[config.mk]
export PLATFORM = asap7
export DESIGN_NAME = shared_timer_arbiter
export DESIGN_NICKNAME = d
export VERILOG_FILES = /design/src/rtl/shared_timer_arbiter_pkg.sv /design/src/rtl/shared_timer_arbiter_tick_prescaler.sv /design/src/rtl/shared_timer_arbiter.sv
export SDC_FILE = /design/constraint.sdc
export NUM_CORES = 1
export LEC_CHECK = 0
export ABC_AREA = 1
export BUFFER_PORTS_ARGS = -buffer_cell BUFx2_ASAP7_75t_R
export CORE_MARGIN = 1
export CORE_UTILIZATION = 52
export CORNER = BC
export CTS_CLUSTER_SIZE = 20
export DETAILED_ROUTE_END_ITERATION = 10
export GPL_TIMING_DRIVEN = 0
export PLACE_DENSITY = 0.78
export SLEW_MARGIN = 20
export SYNTH_ARGS = -nofsm -noshare
export SYNTH_HDL_FRONTEND = slang
export SYNTH_SLANG_ARGS = --single-unit
export TNS_END_PERCENT = 5
[constraint.sdc]
# times in ps, capacitances in fF
create_clock -name clk -period 200 [get_ports clk]
set_input_delay 40 -clock clk [delete_from_list [all_inputs] [get_ports clk]]
set_output_delay 40 -clock clk [all_outputs]
set_load 5 [all_outputs]
[src/rtl/shared_timer_arbiter_pkg.sv]
// Shared state encoding and default sizing for the shared countdown timer.
// Imported by the arbiter top and its prescaler.
package shared_timer_arbiter_pkg;

    typedef enum logic [1:0] {
        IDLE = 2'd0,
        RUN  = 2'd1,
        DONE = 2'd2
    } state_t;

    localparam int DEF_DIV   = 10000;
    localparam int DEF_DUR_W = 8;

endpackage

[src/rtl/shared_timer_arbiter_tick_prescaler.sv]
// Divides clk into a 1-cycle tick every DIV enabled cycles; tick is combinational off the count.
// No backpressure: counts whenever en is high, clr forces the count back to 0.
module tick_prescaler
    import shared_timer_arbiter_pkg::*;
#(
    parameter int DIV = DEF_DIV
) (
    input  logic clk,
    input  logic rst_n,
    input  logic en,
    input  logic clr,
    output logic tick
);

    localparam int            CW   = (DIV > 1) ? $clog2(DIV) : 1;
    localparam logic [CW-1:0] LAST = CW'(DIV - 1);

    logic [CW-1:0] presc;

    // rst_n is active-high in this block
    always_ff @(posedge clk) begin
        if (rst_n || clr) begin
            presc <= '0;
        end else if (en) begin
            presc <= (presc == LAST) ? '0 : presc + 1'b1;
        end
    end

    assign tick = en && (presc == LAST);

endmodule

[src/rtl/shared_timer_arbiter.sv]
// Round-robin owner of one shared countdown timer; grant 1 cycle after req, done after D*DIV RUN cycles.
// Requesters hold req until granted; others wait until the timer returns to IDLE.
module shared_timer_arbiter
    import shared_timer_arbiter_pkg::*;
#(
    parameter int NREQ  = 2,
    parameter int DIV   = DEF_DIV,
    parameter int DUR_W = DEF_DUR_W
) (
    input  logic                  clk,
    input  logic                  rst_n,
    input  logic [NREQ-1:0]       req,
    input  logic [NREQ*DUR_W-1:0] req_dur,
    input  logic [NREQ-1:0]       cancel,
    output logic [NREQ-1:0]       grant,
    output logic                  busy,
    output logic [DUR_W-1:0]      remain,
    output logic                  tick,
    output logic [NREQ-1:0]       done_pulse
);

    localparam int            PW       = $clog2(NREQ);
    localparam logic [PW-1:0] LAST_IDX = PW'(NREQ - 1);

    state_t            state_q, state_d;
    logic [NREQ-1:0]   grant_d;
    logic [DUR_W-1:0]  remain_d;
    logic [PW-1:0]     owner_q, owner_d;
    logic [PW-1:0]     rr_q, rr_d, rr_nxt;
    logic [PW-1:0]     cand, pick_idx;
    logic              pick_vld;
    logic              presc_en, presc_clr;
    logic [DUR_W-1:0]  dur_arr [NREQ];

    for (genvar i = 0; i < NREQ; i++) begin : g_dur
        assign dur_arr[i] = req_dur[i*DUR_W +: DUR_W];
    end

    assign rr_nxt = (owner_q == LAST_IDX) ? '0 : owner_q + 1'b1;

    // Scan from the highest offset down so the requester nearest rr_q wins.
    always_comb begin
        cand     = '0;
        pick_vld = 1'b0;
        pick_idx = '0;
        for (int k = NREQ - 1; k >= 0; k--) begin
            cand = PW'((int'(rr_q) + k) % NREQ);
            if (req[cand]) begin
                pick_vld = 1'b1;
                pick_idx = cand;
            end
        end
    end

    always_comb begin
        state_d  = state_q;
        grant_d  = grant;
        remain_d = remain;
        owner_d  = owner_q;
        rr_d     = rr_q;
        case (state_q)
            IDLE: begin
                if (pick_vld) begin
                    owner_d  = pick_idx;
                    grant_d  = NREQ'(1) << pick_idx;
                    remain_d = dur_arr[pick_idx];
                    state_d  = (dur_arr[pick_idx] == '0) ? DONE : RUN;
                end
            end
            RUN: begin
                // An owner abort takes priority over a tick landing on the same cycle.
                if (cancel[owner_q]) begin
                    state_d  = IDLE;
                    grant_d  = '0;
                    remain_d = '0;
                    rr_d     = rr_nxt;
                end else if (tick) begin
                    remain_d = (remain != '0) ? remain - 1'b1 : '0;
                    if (remain == DUR_W'(1)) begin
                        state_d = DONE;
                        grant_d = '0;
                    end
                end
            end
            DONE: begin
                state_d  = IDLE;
                grant_d  = '0;
                remain_d = '0;
                rr_d     = rr_nxt;
            end
            default: state_d = IDLE;
        endcase
    end

    always_ff @(posedge clk) begin
        if (rst_n) begin
            state_q <= IDLE;
            grant   <= '0;
            remain  <= '0;
            owner_q <= '0;
            rr_q    <= '0;
        end else begin
            state_q <= state_d;
            grant   <= grant_d;
            remain  <= remain_d;
            owner_q <= owner_d;
            rr_q    <= rr_d;
        end
    end

    // Clearing on the last RUN cycle keeps presc at 0 everywhere outside RUN.
    assign presc_en  = (state_q == RUN);
    assign presc_clr = (state_d != RUN);

    tick_prescaler #(
        .DIV (DIV)
    ) u_presc (
        .clk   (clk),
        .rst_n (rst_n),
        .en    (presc_en),
        .clr   (presc_clr),
        .tick  (tick)
    );

    assign busy       = (state_q != IDLE);
    assign done_pulse = (state_q == DONE) ? (NREQ'(1) << owner_q) : '0;

endmodule

==> flow_summary_export.csv, run 1 <==
group,metric,value,unit
synthesis,syn_inst,281,
route,route.antenna.remaining_nets,0,
clock_tree,cts_inserted_buffers,3,
place,place.detailed.hpwl,425,um
worst_setup_path,worst_ep_arrival_time,173,ps
floorplanning,design.die.area,96.9,um2
sta,largest_clock_skew_in_the_final_design,4.48,ps
route,detail_route.iter0.violations,21,
place,numPlacedInstances,372,
floorplanning,chipHeight,9.85,um
clock_tree,clkLatencyLatePin,40,ps
synthesis,synth_largest_type_area_fraction,0.255,
clock_tree,cts_tree,"done",
grt,first_global_vias,2287,
finish,drive_above_1_share,0.321,
floorplanning,initial_core_util,0.544,
grt,grt_start_max_net_pins,17,
clock_tree,clock_sinks,28,
route,dr_total_vias,2329,
synthesis,syn_area,32.0,um2
synthesis,postSynthRegisterBits,28,
finish,final_nets,363,
synthesis,syn-num-nets,303,
sta,final_max_slew_viol_count,0,
sta,setup_violations,22,
finish,final_instance_count_excl_fillers,396,
status,run_status,"complete, but fails checks",
route,routedLengthm2,227,um
grt,global_route.usage.total,0.0740,
worst_setup_path,worst_setup_path_category,"reg -> out",
synthesis,ys.warnings.count,1,
synthesis,yosys.area.top_type,"DFFHQNx1_ASAP7_75t_R",
flow_run,drv_cap,0,
finish,antenna-diode-count,0,
floorplanning,fp.coreArea,58.8,um2
floorplanning,die_x,9.85,um
sta,fin_setup_tns,-91.4,ps
grt,globalRouteOverflowTotal,0,
sta,final_critical_path_time_including_i_o_delays_and_setup,213,ps
floorplanning,core.rowCount,28,
sta,max_clock_freq,4.69,GHz
sta,finalWorstSetupSlack,-13.2,ps
pwr,total_leakage_power,25.0,nW
route,drc,0,
synthesis,synth.top_cells.by_area,"DFFHQNx1_ASAP7_75t_R, NAND2x1_ASAP7_75t_R, NOR2x1_ASAP7_75t_R",
hold_path,min_path_type,"in -> reg",
sta,timing_worst_slew_pin_value,49.9,ps
sta,whs,5.49,ps
pwr,peak_supply_drop,0.00411,V
finish,syn_to_final_growth,22.0,%
route,routed_wl,546,um
clock_tree,cts.clk_slew.worst_paths,38,ps
place,numPortBuffers,35,
sta,post-route-period-util,1.07,
route,drt_pre_antenna_iters,2,
pwr,p_per_area,15000,nW/um2
floorplanning,design.portCount,36,
worst_setup_path,end_kind,"output port",
status,violations,"setup timing",
synthesis,post_synthesis_average_cell_area,0.114,um2
place,place_congestion,0.548,
synthesis,netlist-cell-type-count,26,
sta,timing.final.hold_violations,0,
clock_tree,cts.htree.levels,1,
route,m4_length,46,um
sta,rsz_0062_raised_after_global_routing,"yes",
route,drt-vias-per-instance,5.88,
clock_tree,cts.hold.buffers_added,0,
route,routedWlPerCell,1.38,um
worst_setup_path,data_required_time_at_the_worst_endpoint,160,ps
grt,grt_pass1_wl,965,um
worst_setup_path,critical_path.max_fanout,3,
clock_tree,clockBufferDepth,2,
route,m3_routed_wl,255,um
clock_tree,cts_root_buf,"BUFx2_ASAP7_75t_R",
sta,slew_headroom,0.844,
synthesis,seq_area_frac_synth,0.255,
worst_setup_path,worst_setup_path_start_kind,"register",
[layout by cell type, fill, tap and decap left out, types with 12 or more instances in the layout]
| cell type | count |
|---|---|
| AOI21x1_ASAP7_75t_R | 18 |
| AO21x1_ASAP7_75t_R | 12 |
| OAI21x1_ASAP7_75t_R | 20 |
| NOR2x2_ASAP7_75t_R | 12 |
| INVx1_ASAP7_75t_R | 47 |
| NAND2x1_ASAP7_75t_R | 42 |
| BUFx3_ASAP7_75t_R | 22 |
| DFFHQNx1_ASAP7_75t_R | 27 |
| BUFx2_ASAP7_75t_R | 38 |
| NOR2x1_ASAP7_75t_R | 39 |
| NAND3x1_ASAP7_75t_R | 12 |
[sequential cells by signal, summed over array words and instances (netlist names)]
name           count
grant              2
owner_q            1
remain             8
rr_q               1
state_q            2
u_presc.presc     14
[metrics by stage]
| step | setup WS (ps) | instance area (um2) | total power, mW | utilization |
|---|---|---|---|---|
| 3_5_place_dp | -39.8 | 36.2 | 0.485 | 0.616 |
| 5_1_grt | -20.6 | 39.0 | 0.605 | 0.664 |
| 6_report | -13.2 | 39.0 | 0.587 | 0.664 |
| 4_1_cts | -12.9 | 38.9 | 0.589 | 0.661 |
| 3_3_place_gp | -38.5 | 36.2 | 0.482 | 0.616 |
| 2_1_floorplan | -17.7 | 32.0 | 0.448 | - |
[kinds of logic after synthesis]
family                 Yosys count  synth area share
flip-flops                      28             0.255
buffers and inverters           57            0.0929
XOR/XNOR                         8            0.0401
AO/OA/AOI/OAI                   54             0.186
AND/OR/NAND/NOR                134             0.426
[report_power, final]
part	switching [mW]	total, mW	internal, mW
Sequential	0.0116	0.240	0.228
Clock	0.0693	0.0932	0.0239
Combinational	0.151	0.253	0.103
[synthesized netlist by cell type]
| cell type | n |
|---|---|
| DFFHQNx1_ASAP7_75t_R | 28 |
| INVx2_ASAP7_75t_R | 2 |
| AOI21x1_ASAP7_75t_R | 18 |
| OR3x1_ASAP7_75t_R | 1 |
| BUFx2_ASAP7_75t_R | 4 |
| BUFx3_ASAP7_75t_R | 2 |
| OA211x2_ASAP7_75t_R | 1 |
| AND4x1_ASAP7_75t_R | 2 |
| INVx1_ASAP7_75t_R | 47 |
| NOR2x2_ASAP7_75t_R | 11 |
| OR4x1_ASAP7_75t_R | 3 |
| OAI22x1_ASAP7_75t_R | 1 |
| AO21x1_ASAP7_75t_R | 12 |
| AND3x1_ASAP7_75t_R | 7 |
| INVx3_ASAP7_75t_R | 1 |
| NOR2x1_ASAP7_75t_R | 40 |
| NAND2x1_ASAP7_75t_R | 45 |
| AND2x2_ASAP7_75t_R | 6 |
| BUFx12f_ASAP7_75t_R | 1 |
| NAND2x2_ASAP7_75t_R | 4 |
| OR2x2_ASAP7_75t_R | 1 |
| XOR2x2_ASAP7_75t_R | 8 |
| NAND3x1_ASAP7_75t_R | 13 |
| OAI21x1_ASAP7_75t_R | 20 |
| OA21x2_ASAP7_75t_R | 2 |
| AND3x2_ASAP7_75t_R | 1 |
[final timing paths]
check	slack (ps)	start	endpoint	cells past startpoint
setup reg to reg	-6	rr_q	u_presc.presc[12]	10
hold reg to reg	45	grant[1]	grant[1]	3
setup / recovery	-13	state_q[1]	tick	7
hold / removal	5	rst_n	grant[0]	2
[area by class of cell]
type	count	area (um2)
clock buffer	3	0.219
clock inverter	1	0.0729
tap	56	1.63
timing repair buffer	55	4.43
inverter	50	2.29
sequential	28	8.18
multi-input combinational	196	21.3
fill	322	19.7
buffer	7	0.889
[worst max-delay path, cell delays in order (launching register included)]
cell and delay, ps:
DFFHQNx1_ASAP7_75t_R 43, INVx1_ASAP7_75t_R 12, NOR2x1_ASAP7_75t_R 16, INVx3_ASAP7_75t_R 10, NOR2x2_ASAP7_75t_R 10, NAND2x2_ASAP7_75t_R 12, NOR2x2_ASAP7_75t_R 11, BUFx6f_ASAP7_75t_R 16
[layer usage]
metal	share of wire	global-route usage	vias up
M5	0.029	0.0225	0
M4	0.084	0.0175	18
M2	0.42	0.176	1225
M3	0.47	0.143	96
M6	0	0	0
M1	-	-	990
M7	0	0	-
[what timing repair did]
item | CTS | global route
setup endpoints to repair | 26 | 29
setup buffers | 19 | 1
gates resized for setup | 17 | 2
pin swaps | 13 | 7
gates cloned | 0 | 0
No activity file was read; power rests on OpenSTA's default activity.
==> run 2, diff against run 1 <==
--- a/config.mk
+++ b/config.mk
@@ -13,7 +13,7 @@
 export CTS_CLUSTER_SIZE = 20
 export DETAILED_ROUTE_END_ITERATION = 10
 export GPL_TIMING_DRIVEN = 0
-export PLACE_DENSITY = 0.78
+export PLACE_DENSITY_LB_ADDON = 0.05
 export SLEW_MARGIN = 20
 export SYNTH_ARGS = -nofsm -noshare
 export SYNTH_HDL_FRONTEND = slang
==> flow_summary_export.csv, run 2 (same netlist as run 1, synthesis figures left out) <==
group,metric,value,unit
route,drt-vias-per-instance,5.75,
pwr,total_leakage_power,24.9,nW
worst_setup_path,worst_ep_arrival_time,173,ps
sta,finalWorstSetupSlack,-12.6,ps
worst_setup_path,critical_path_cell_count,7,
flow_run,drv_cap,0,
floorplanning,chipHeight,9.85,um
clock_tree,cts_inserted_buffers,3,
floorplanning,core.rowCount,28,
worst_setup_path,end_kind,"output port",
finish,antenna-diode-count,0,
worst_setup_path,worst_setup_path_start_kind,"register",
pwr,p_per_area,14900,nW/um2
sta,post-route-period-util,1.06,
clock_tree,cts.htree.levels,1,
route,route.antenna.remaining_nets,0,
worst_setup_path,path_buf_inv,3,
worst_setup_path,timing.critical_path.to,"tick",
grt,grt_pass1_wl,920,um
clock_tree,cts.hold.buffers_added,0,
clock_tree,cts.clk_slew.worst_paths,38,ps
finish,finalCoreUtilization,0.663,
worst_setup_path,rr_endpoint,"u_presc.presc[12]",
pwr,peak_supply_drop,0.00416,V
status,run_status,"complete, but fails checks",
sta,timing.final.hold_violations,0,
route,detail_route.iter0.violations,17,
grt,grt_start_max_net_pins,17,
route,routedWlPerCell,1.37,um
sta,timing_worst_slew_pin_value,50.6,ps
sta,rsz_0062_raised_after_global_routing,"yes",
clock_tree,clockBufferDepth,2,
grt,globalRouteOverflowTotal,0,
finish,final_cell_mix,"INVx1_ASAP7_75t_R, NAND2x1_ASAP7_75t_R, NOR2x1_ASAP7_75t_R, BUFx2_ASAP7_75t_R, DFFHQNx1_ASAP7_75t_R",
finish,most_common_cell_after_layout_fill_and_taps_aside,"INVx1_ASAP7_75t_R",
worst_setup_path,timing.reg2reg.setup_slack,-9,ps
clock_tree,clock_sinks,28,
finish,reg.largest.list,"u_presc.presc: 14 flops, remain: 8 flops",
clock_tree,cts_tree,"done",
route,dr_total_vias,2273,
finish,drive_above_1_share,0.324,
route,routed_wl,541,um
worst_setup_path,worst_path_max_delay_cell,"DFFHQNx1_ASAP7_75t_R",
grt,first_global_vias,2233,
worst_setup_path,critical_path.max_fanout,2,
hold_path,min_path_type,"in -> reg",
status,violations,"setup timing",
route,drt_pre_antenna_iters,3,
sta,final_max_slew_viol_count,0,
floorplanning,fp.coreArea,58.8,um2
floorplanning,die_x,9.85,um
finish,syn_to_final_growth,21.7,%
finish,final_nets,362,
floorplanning,design.die.area,96.9,um2
sta,slew_headroom,0.842,
place,place.detailed.hpwl,428,um
finish,registers.top_by_ff_count,"u_presc.presc",
route,drc,0,
sta,max_clock_freq,4.70,GHz
worst_setup_path,worst_setup_path_category,"reg -> out",
floorplanning,initial_core_util,0.544,
sta,final_critical_path_time_including_i_o_delays_and_setup,213,ps
worst_setup_path,crit_path_start,"state_q[1]",
sta,largest_clock_skew_in_the_final_design,4.78,ps
finish,number_of_flip_flops_under_the_largest_register_name,14,
sta,fin_setup_tns,-100,ps
worst_setup_path,crit-reg2reg-launch,"rr_q",
worst_setup_path,data_required_time_at_the_worst_endpoint,160,ps
floorplanning,design.portCount,36,
grt,global_route.usage.total,0.0711,
clock_tree,clkLatencyLatePin,40,ps
worst_setup_path,timing.critical_path.max_delay_family,"simple AND/OR/NAND/NOR gates",
worst_setup_path,cpMostUsedCell,"NOR2x2_ASAP7_75t_R",
sta,setup_violations,24,
worst_setup_path,ff2ff_path_depth,10,
place,numPortBuffers,35,
clock_tree,cts_root_buf,"BUFx2_ASAP7_75t_R",
worst_setup_path,maximum_cell_stage_delay_along_the_critical_path,44,ps
worst_setup_path,cp_cell_sequence,"INVx1 > NOR2x1 > INVx2 > NOR2x2 > NAND2x2 > NOR2x2 > BUFx6f",
place,place_congestion,0.543,
-- run 2: routing by layer --
metal | track usage | wire, um | vias to the layer above
M5 | 0.0186 | 16 | 0
M4 | 0.0233 | 38 | 21
M3 | 0.136 | 251 | 74
M1 | - | - | 988
M6 | 0 | 0 | 0
M7 | 0 | 0 | -
M2 | 0.168 | 235 | 1190
-- run 2: repair_timing --
item                       4_1_cts  5_1_grt
setup endpoints to repair       26       28
pin swaps                       10        3
gates resized for setup         11        8
setup buffers                   18        2
-- run 2: report_power, final --
group	leakage, nW	switching [mW]	internal, mW	total, mW
sequential	4.62	0.0113	0.228	0.240
clock	0.179	0.0678	0.0238	0.0916
combinational	20.1	0.148	0.0995	0.247
-- run 2: metrics by stage --
stage	total power, mW	instance area, um2	cells	setup WS (ps)	hold slack [ps]
after floorplan	0.448	32.0	281	-17.7	34.7
after global placement	0.483	36.2	372	-39.3	44.5
after detailed placement	0.485	36.2	372	-41.0	44.4
after CTS	0.580	38.5	393	-12.2	6.02
after global routing	0.597	39.0	395	-19.8	6.20
final	0.579	39.0	395	-12.6	6.39
-- run 2: cell type report --
cell class,instances,area (um2)
buffer,6,0.729
clock buffer,3,0.219
clock inverter,1,0.0729
fill,343,19.8
inverter,50,2.26
multi-input combinational,196,21.3
sequential,28,8.18
tap,56,1.63
timing repair buffer,55,4.52
-- run 2: worst min-delay path by stage --
stage,startpoint,endpoint,slack [ps],cells after the start
floorplan,rst_n,grant[0],35,1
global placement,grant[0],grant[0],44,3
detailed placement,grant[0],grant[0],44,3
CTS,rst_n,grant[0],6,2
global route,rst_n,grant[0],6,2
finish,rst_n,grant[0],6,2
==> run 3, diff against run 2 <==
--- a/config.mk
+++ b/config.mk
@@ -14,7 +14,8 @@
 export DETAILED_ROUTE_END_ITERATION = 10
 export GPL_TIMING_DRIVEN = 0
 export PLACE_DENSITY_LB_ADDON = 0.05
-export SLEW_MARGIN = 20
+export REMOVE_ABC_BUFFERS = 1
+export SLEW_MARGIN = 40
 export SYNTH_ARGS = -nofsm -noshare
 export SYNTH_HDL_FRONTEND = slang
 export SYNTH_SLANG_ARGS = --single-unit
==> flow_summary_export.csv, run 3 (same netlist as run 1, synthesis figures left out) <==
group,metric,value,unit
finish,antenna-diode-count,0,
sta,slew_headroom,0.816,
grt,m2_usage,0.162,
clock_tree,cts.clk_slew.worst_paths,34,ps
finish,most_common_cell_after_layout_fill_and_taps_aside,"INVx1_ASAP7_75t_R",
sta,max_clock_freq,4.72,GHz
finish,fillers,358,
place,place.detailed.hpwl,415,um
floorplanning,design.portCount,36,
clock_tree,cts.htree.levels,1,
finish,regArea,8.19,um2
route,drt-vias-per-instance,5.69,
grt,grt.busiest_layer,"M2",
worst_setup_path,worst_setup_path_start_kind,"register",
place,placed_cell_area,35.5,um2
sta,largest_clock_skew_in_the_final_design,3.53,ps
sta,setup_violations,23,
clock_tree,clkLatencyLatePin,38,ps
flow_run,drv_cap,0,
clock_tree,clock_sinks,28,
route,route.antenna.remaining_nets,0,
sta,rsz_0062_raised_after_global_routing,"yes",
floorplanning,die_x,9.85,um
route,drt_pre_antenna_iters,3,
worst_setup_path,path_buf_inv,1,
finish,registers.top_by_ff_count,"u_presc.presc",
worst_setup_path,data_required_time_at_the_worst_endpoint,160,ps
finish,final_instance_count_excl_fillers,395,
sta,final_critical_path_time_including_i_o_delays_and_setup,212,ps
finish,final_cell_mix,"INVx1_ASAP7_75t_R, NAND2x1_ASAP7_75t_R, NOR2x1_ASAP7_75t_R, BUFx2_ASAP7_75t_R, DFFHQNx1_ASAP7_75t_R",
route,drc,0,
sta,timing_worst_slew_pin_value,58.9,ps
floorplanning,initial_core_util,0.544,
grt,grt_start_max_net_pins,15,
floorplanning,chipHeight,9.85,um
sta,post-route-period-util,1.06,
worst_setup_path,end_kind,"output port",
sta,whs,22.1,ps
finish,reg.largest.list,"u_presc.presc: 14 flops, remain: 8 flops",
worst_setup_path,maximum_cell_stage_delay_along_the_critical_path,46,ps
sta,final_max_slew_viol_count,0,
finish,syn_to_final_growth,22.3,%
worst_setup_path,cp_cell_sequence,"NOR2x1 > NAND2x2 > NOR2x2 > NAND2x2 > NOR2x2 > BUFx6f",
place,placement.setup.worst_slack,-91.1,ps
pwr,p_per_area,14700,nW/um2
route,routedWlPerCell,1.34,um
worst_setup_path,critical_path.max_fanout,4,
finish,final_nets,363,
grt,grt_use_m4,0.0246,
pwr,peak_supply_drop,0.00469,V
sta,timing.final.hold_violations,0,
clock_tree,clockBufferDepth,2,
worst_setup_path,worst_ep_arrival_time,172,ps
worst_setup_path,worst_path_max_delay_cell,"DFFHQNx1_ASAP7_75t_R",
grt,grt_use_m3,0.138,
clock_tree,cts_tree,"done",
finish,drive_above_1_share,0.339,
worst_setup_path,timing.critical_path.max_delay_family,"simple AND/OR/NAND/NOR gates",
place,place_congestion,0.547,
floorplanning,fp.coreArea,58.8,um2
finish,fin_area,39.1,um2
floorplanning,design.die.area,96.9,um2
grt,first_global_vias,2211,
route,detail_route.iter0.violations,23,
grt,grt_pass1_wl,911,um
route,routed_wl,530,um
place,numPlacedInstances,365,
clock_tree,cts_root_buf,"BUFx2_ASAP7_75t_R",
finish,number_of_flip_flops_under_the_largest_register_name,14,
floorplanning,core.rowCount,28,
place,numPortBuffers,35,
grt,globalRouteOverflowTotal,0,
grt,global_route.usage.total,0.0699,
status,run_status,"complete, but fails checks",
status,violations,"setup timing",
hold_path,min_path_type,"in -> reg",
route,dr_total_vias,2248,
pwr,total_leakage_power,25.3,nW
sta,finalWorstSetupSlack,-11.9,ps
clock_tree,cts_inserted_buffers,3,
finish,multiInputGateArea,21.5,um2
worst_setup_path,worst_setup_path_category,"reg -> out",
run 3: changes by cell type in the layout (fill, tap and decap cells not counted), sizes merged:
| cell | before | now |
|---|---|---|
| INV | 51 | 50 |
| BUF | 64 | 65 |
run 3: layer usage:
metal / wire length, um / share of wire / vias to the layer above
M7: 0 / 0 / -
M6: 0 / 0 / 0
M5: 12 / 0.023 / 0
M4: 41 / 0.077 / 16
M3: 247 / 0.47 / 87
M2: 227 / 0.43 / 1155
M1: - / - / 990
run 3: cell type report:
type | instances | area share
Inverter | 50 | 0.0588
Timing Repair Buffer | 62 | 0.135
Tap cell | 56 | 0.0417
Sequential cell | 28 | 0.209
Clock buffer | 3 | 0.00559
Multi-Input combinational cell | 196 | 0.550
run 3: path summary, 6_finish.rpt:
| check | start | end | slack [ps] | cells past startpoint |
|---|---|---|---|---|
| worst max-delay path | u_presc.presc[0] | tick | -12 | 6 |
| worst max register to register | u_presc.presc[0] | u_presc.presc[10] | -6 | 11 |
| worst min-delay path | rst_n | grant[1] | 22 | 2 |
| worst min register to register | grant[1] | grant[1] | 45 | 3 |
run 3: stage by stage:
| stage | util | TNS, ps | power, mW |
|---|---|---|---|
| floorplan | - | -1527 | 0.437 |
| global placement | 0.603 | -2114 | 0.476 |
| detailed placement | 0.603 | -2125 | 0.477 |
| CTS | 0.649 | -200 | 0.572 |
| global route | 0.666 | -291 | 0.592 |
| finish | 0.666 | -109 | 0.574 |
run 3: where the power goes:
part           internal, mW  switching [mW]
Clock                0.0208          0.0625
Combinational         0.101           0.149
Sequential            0.229          0.0120
Total                 0.350           0.223
run 3: what timing repair did:
action	in CTS	in global routing
pin swaps	18	8
hold buffers	0	0
setup buffers	20	7
setup endpoints to repair	28	28
resized for setup	13	6
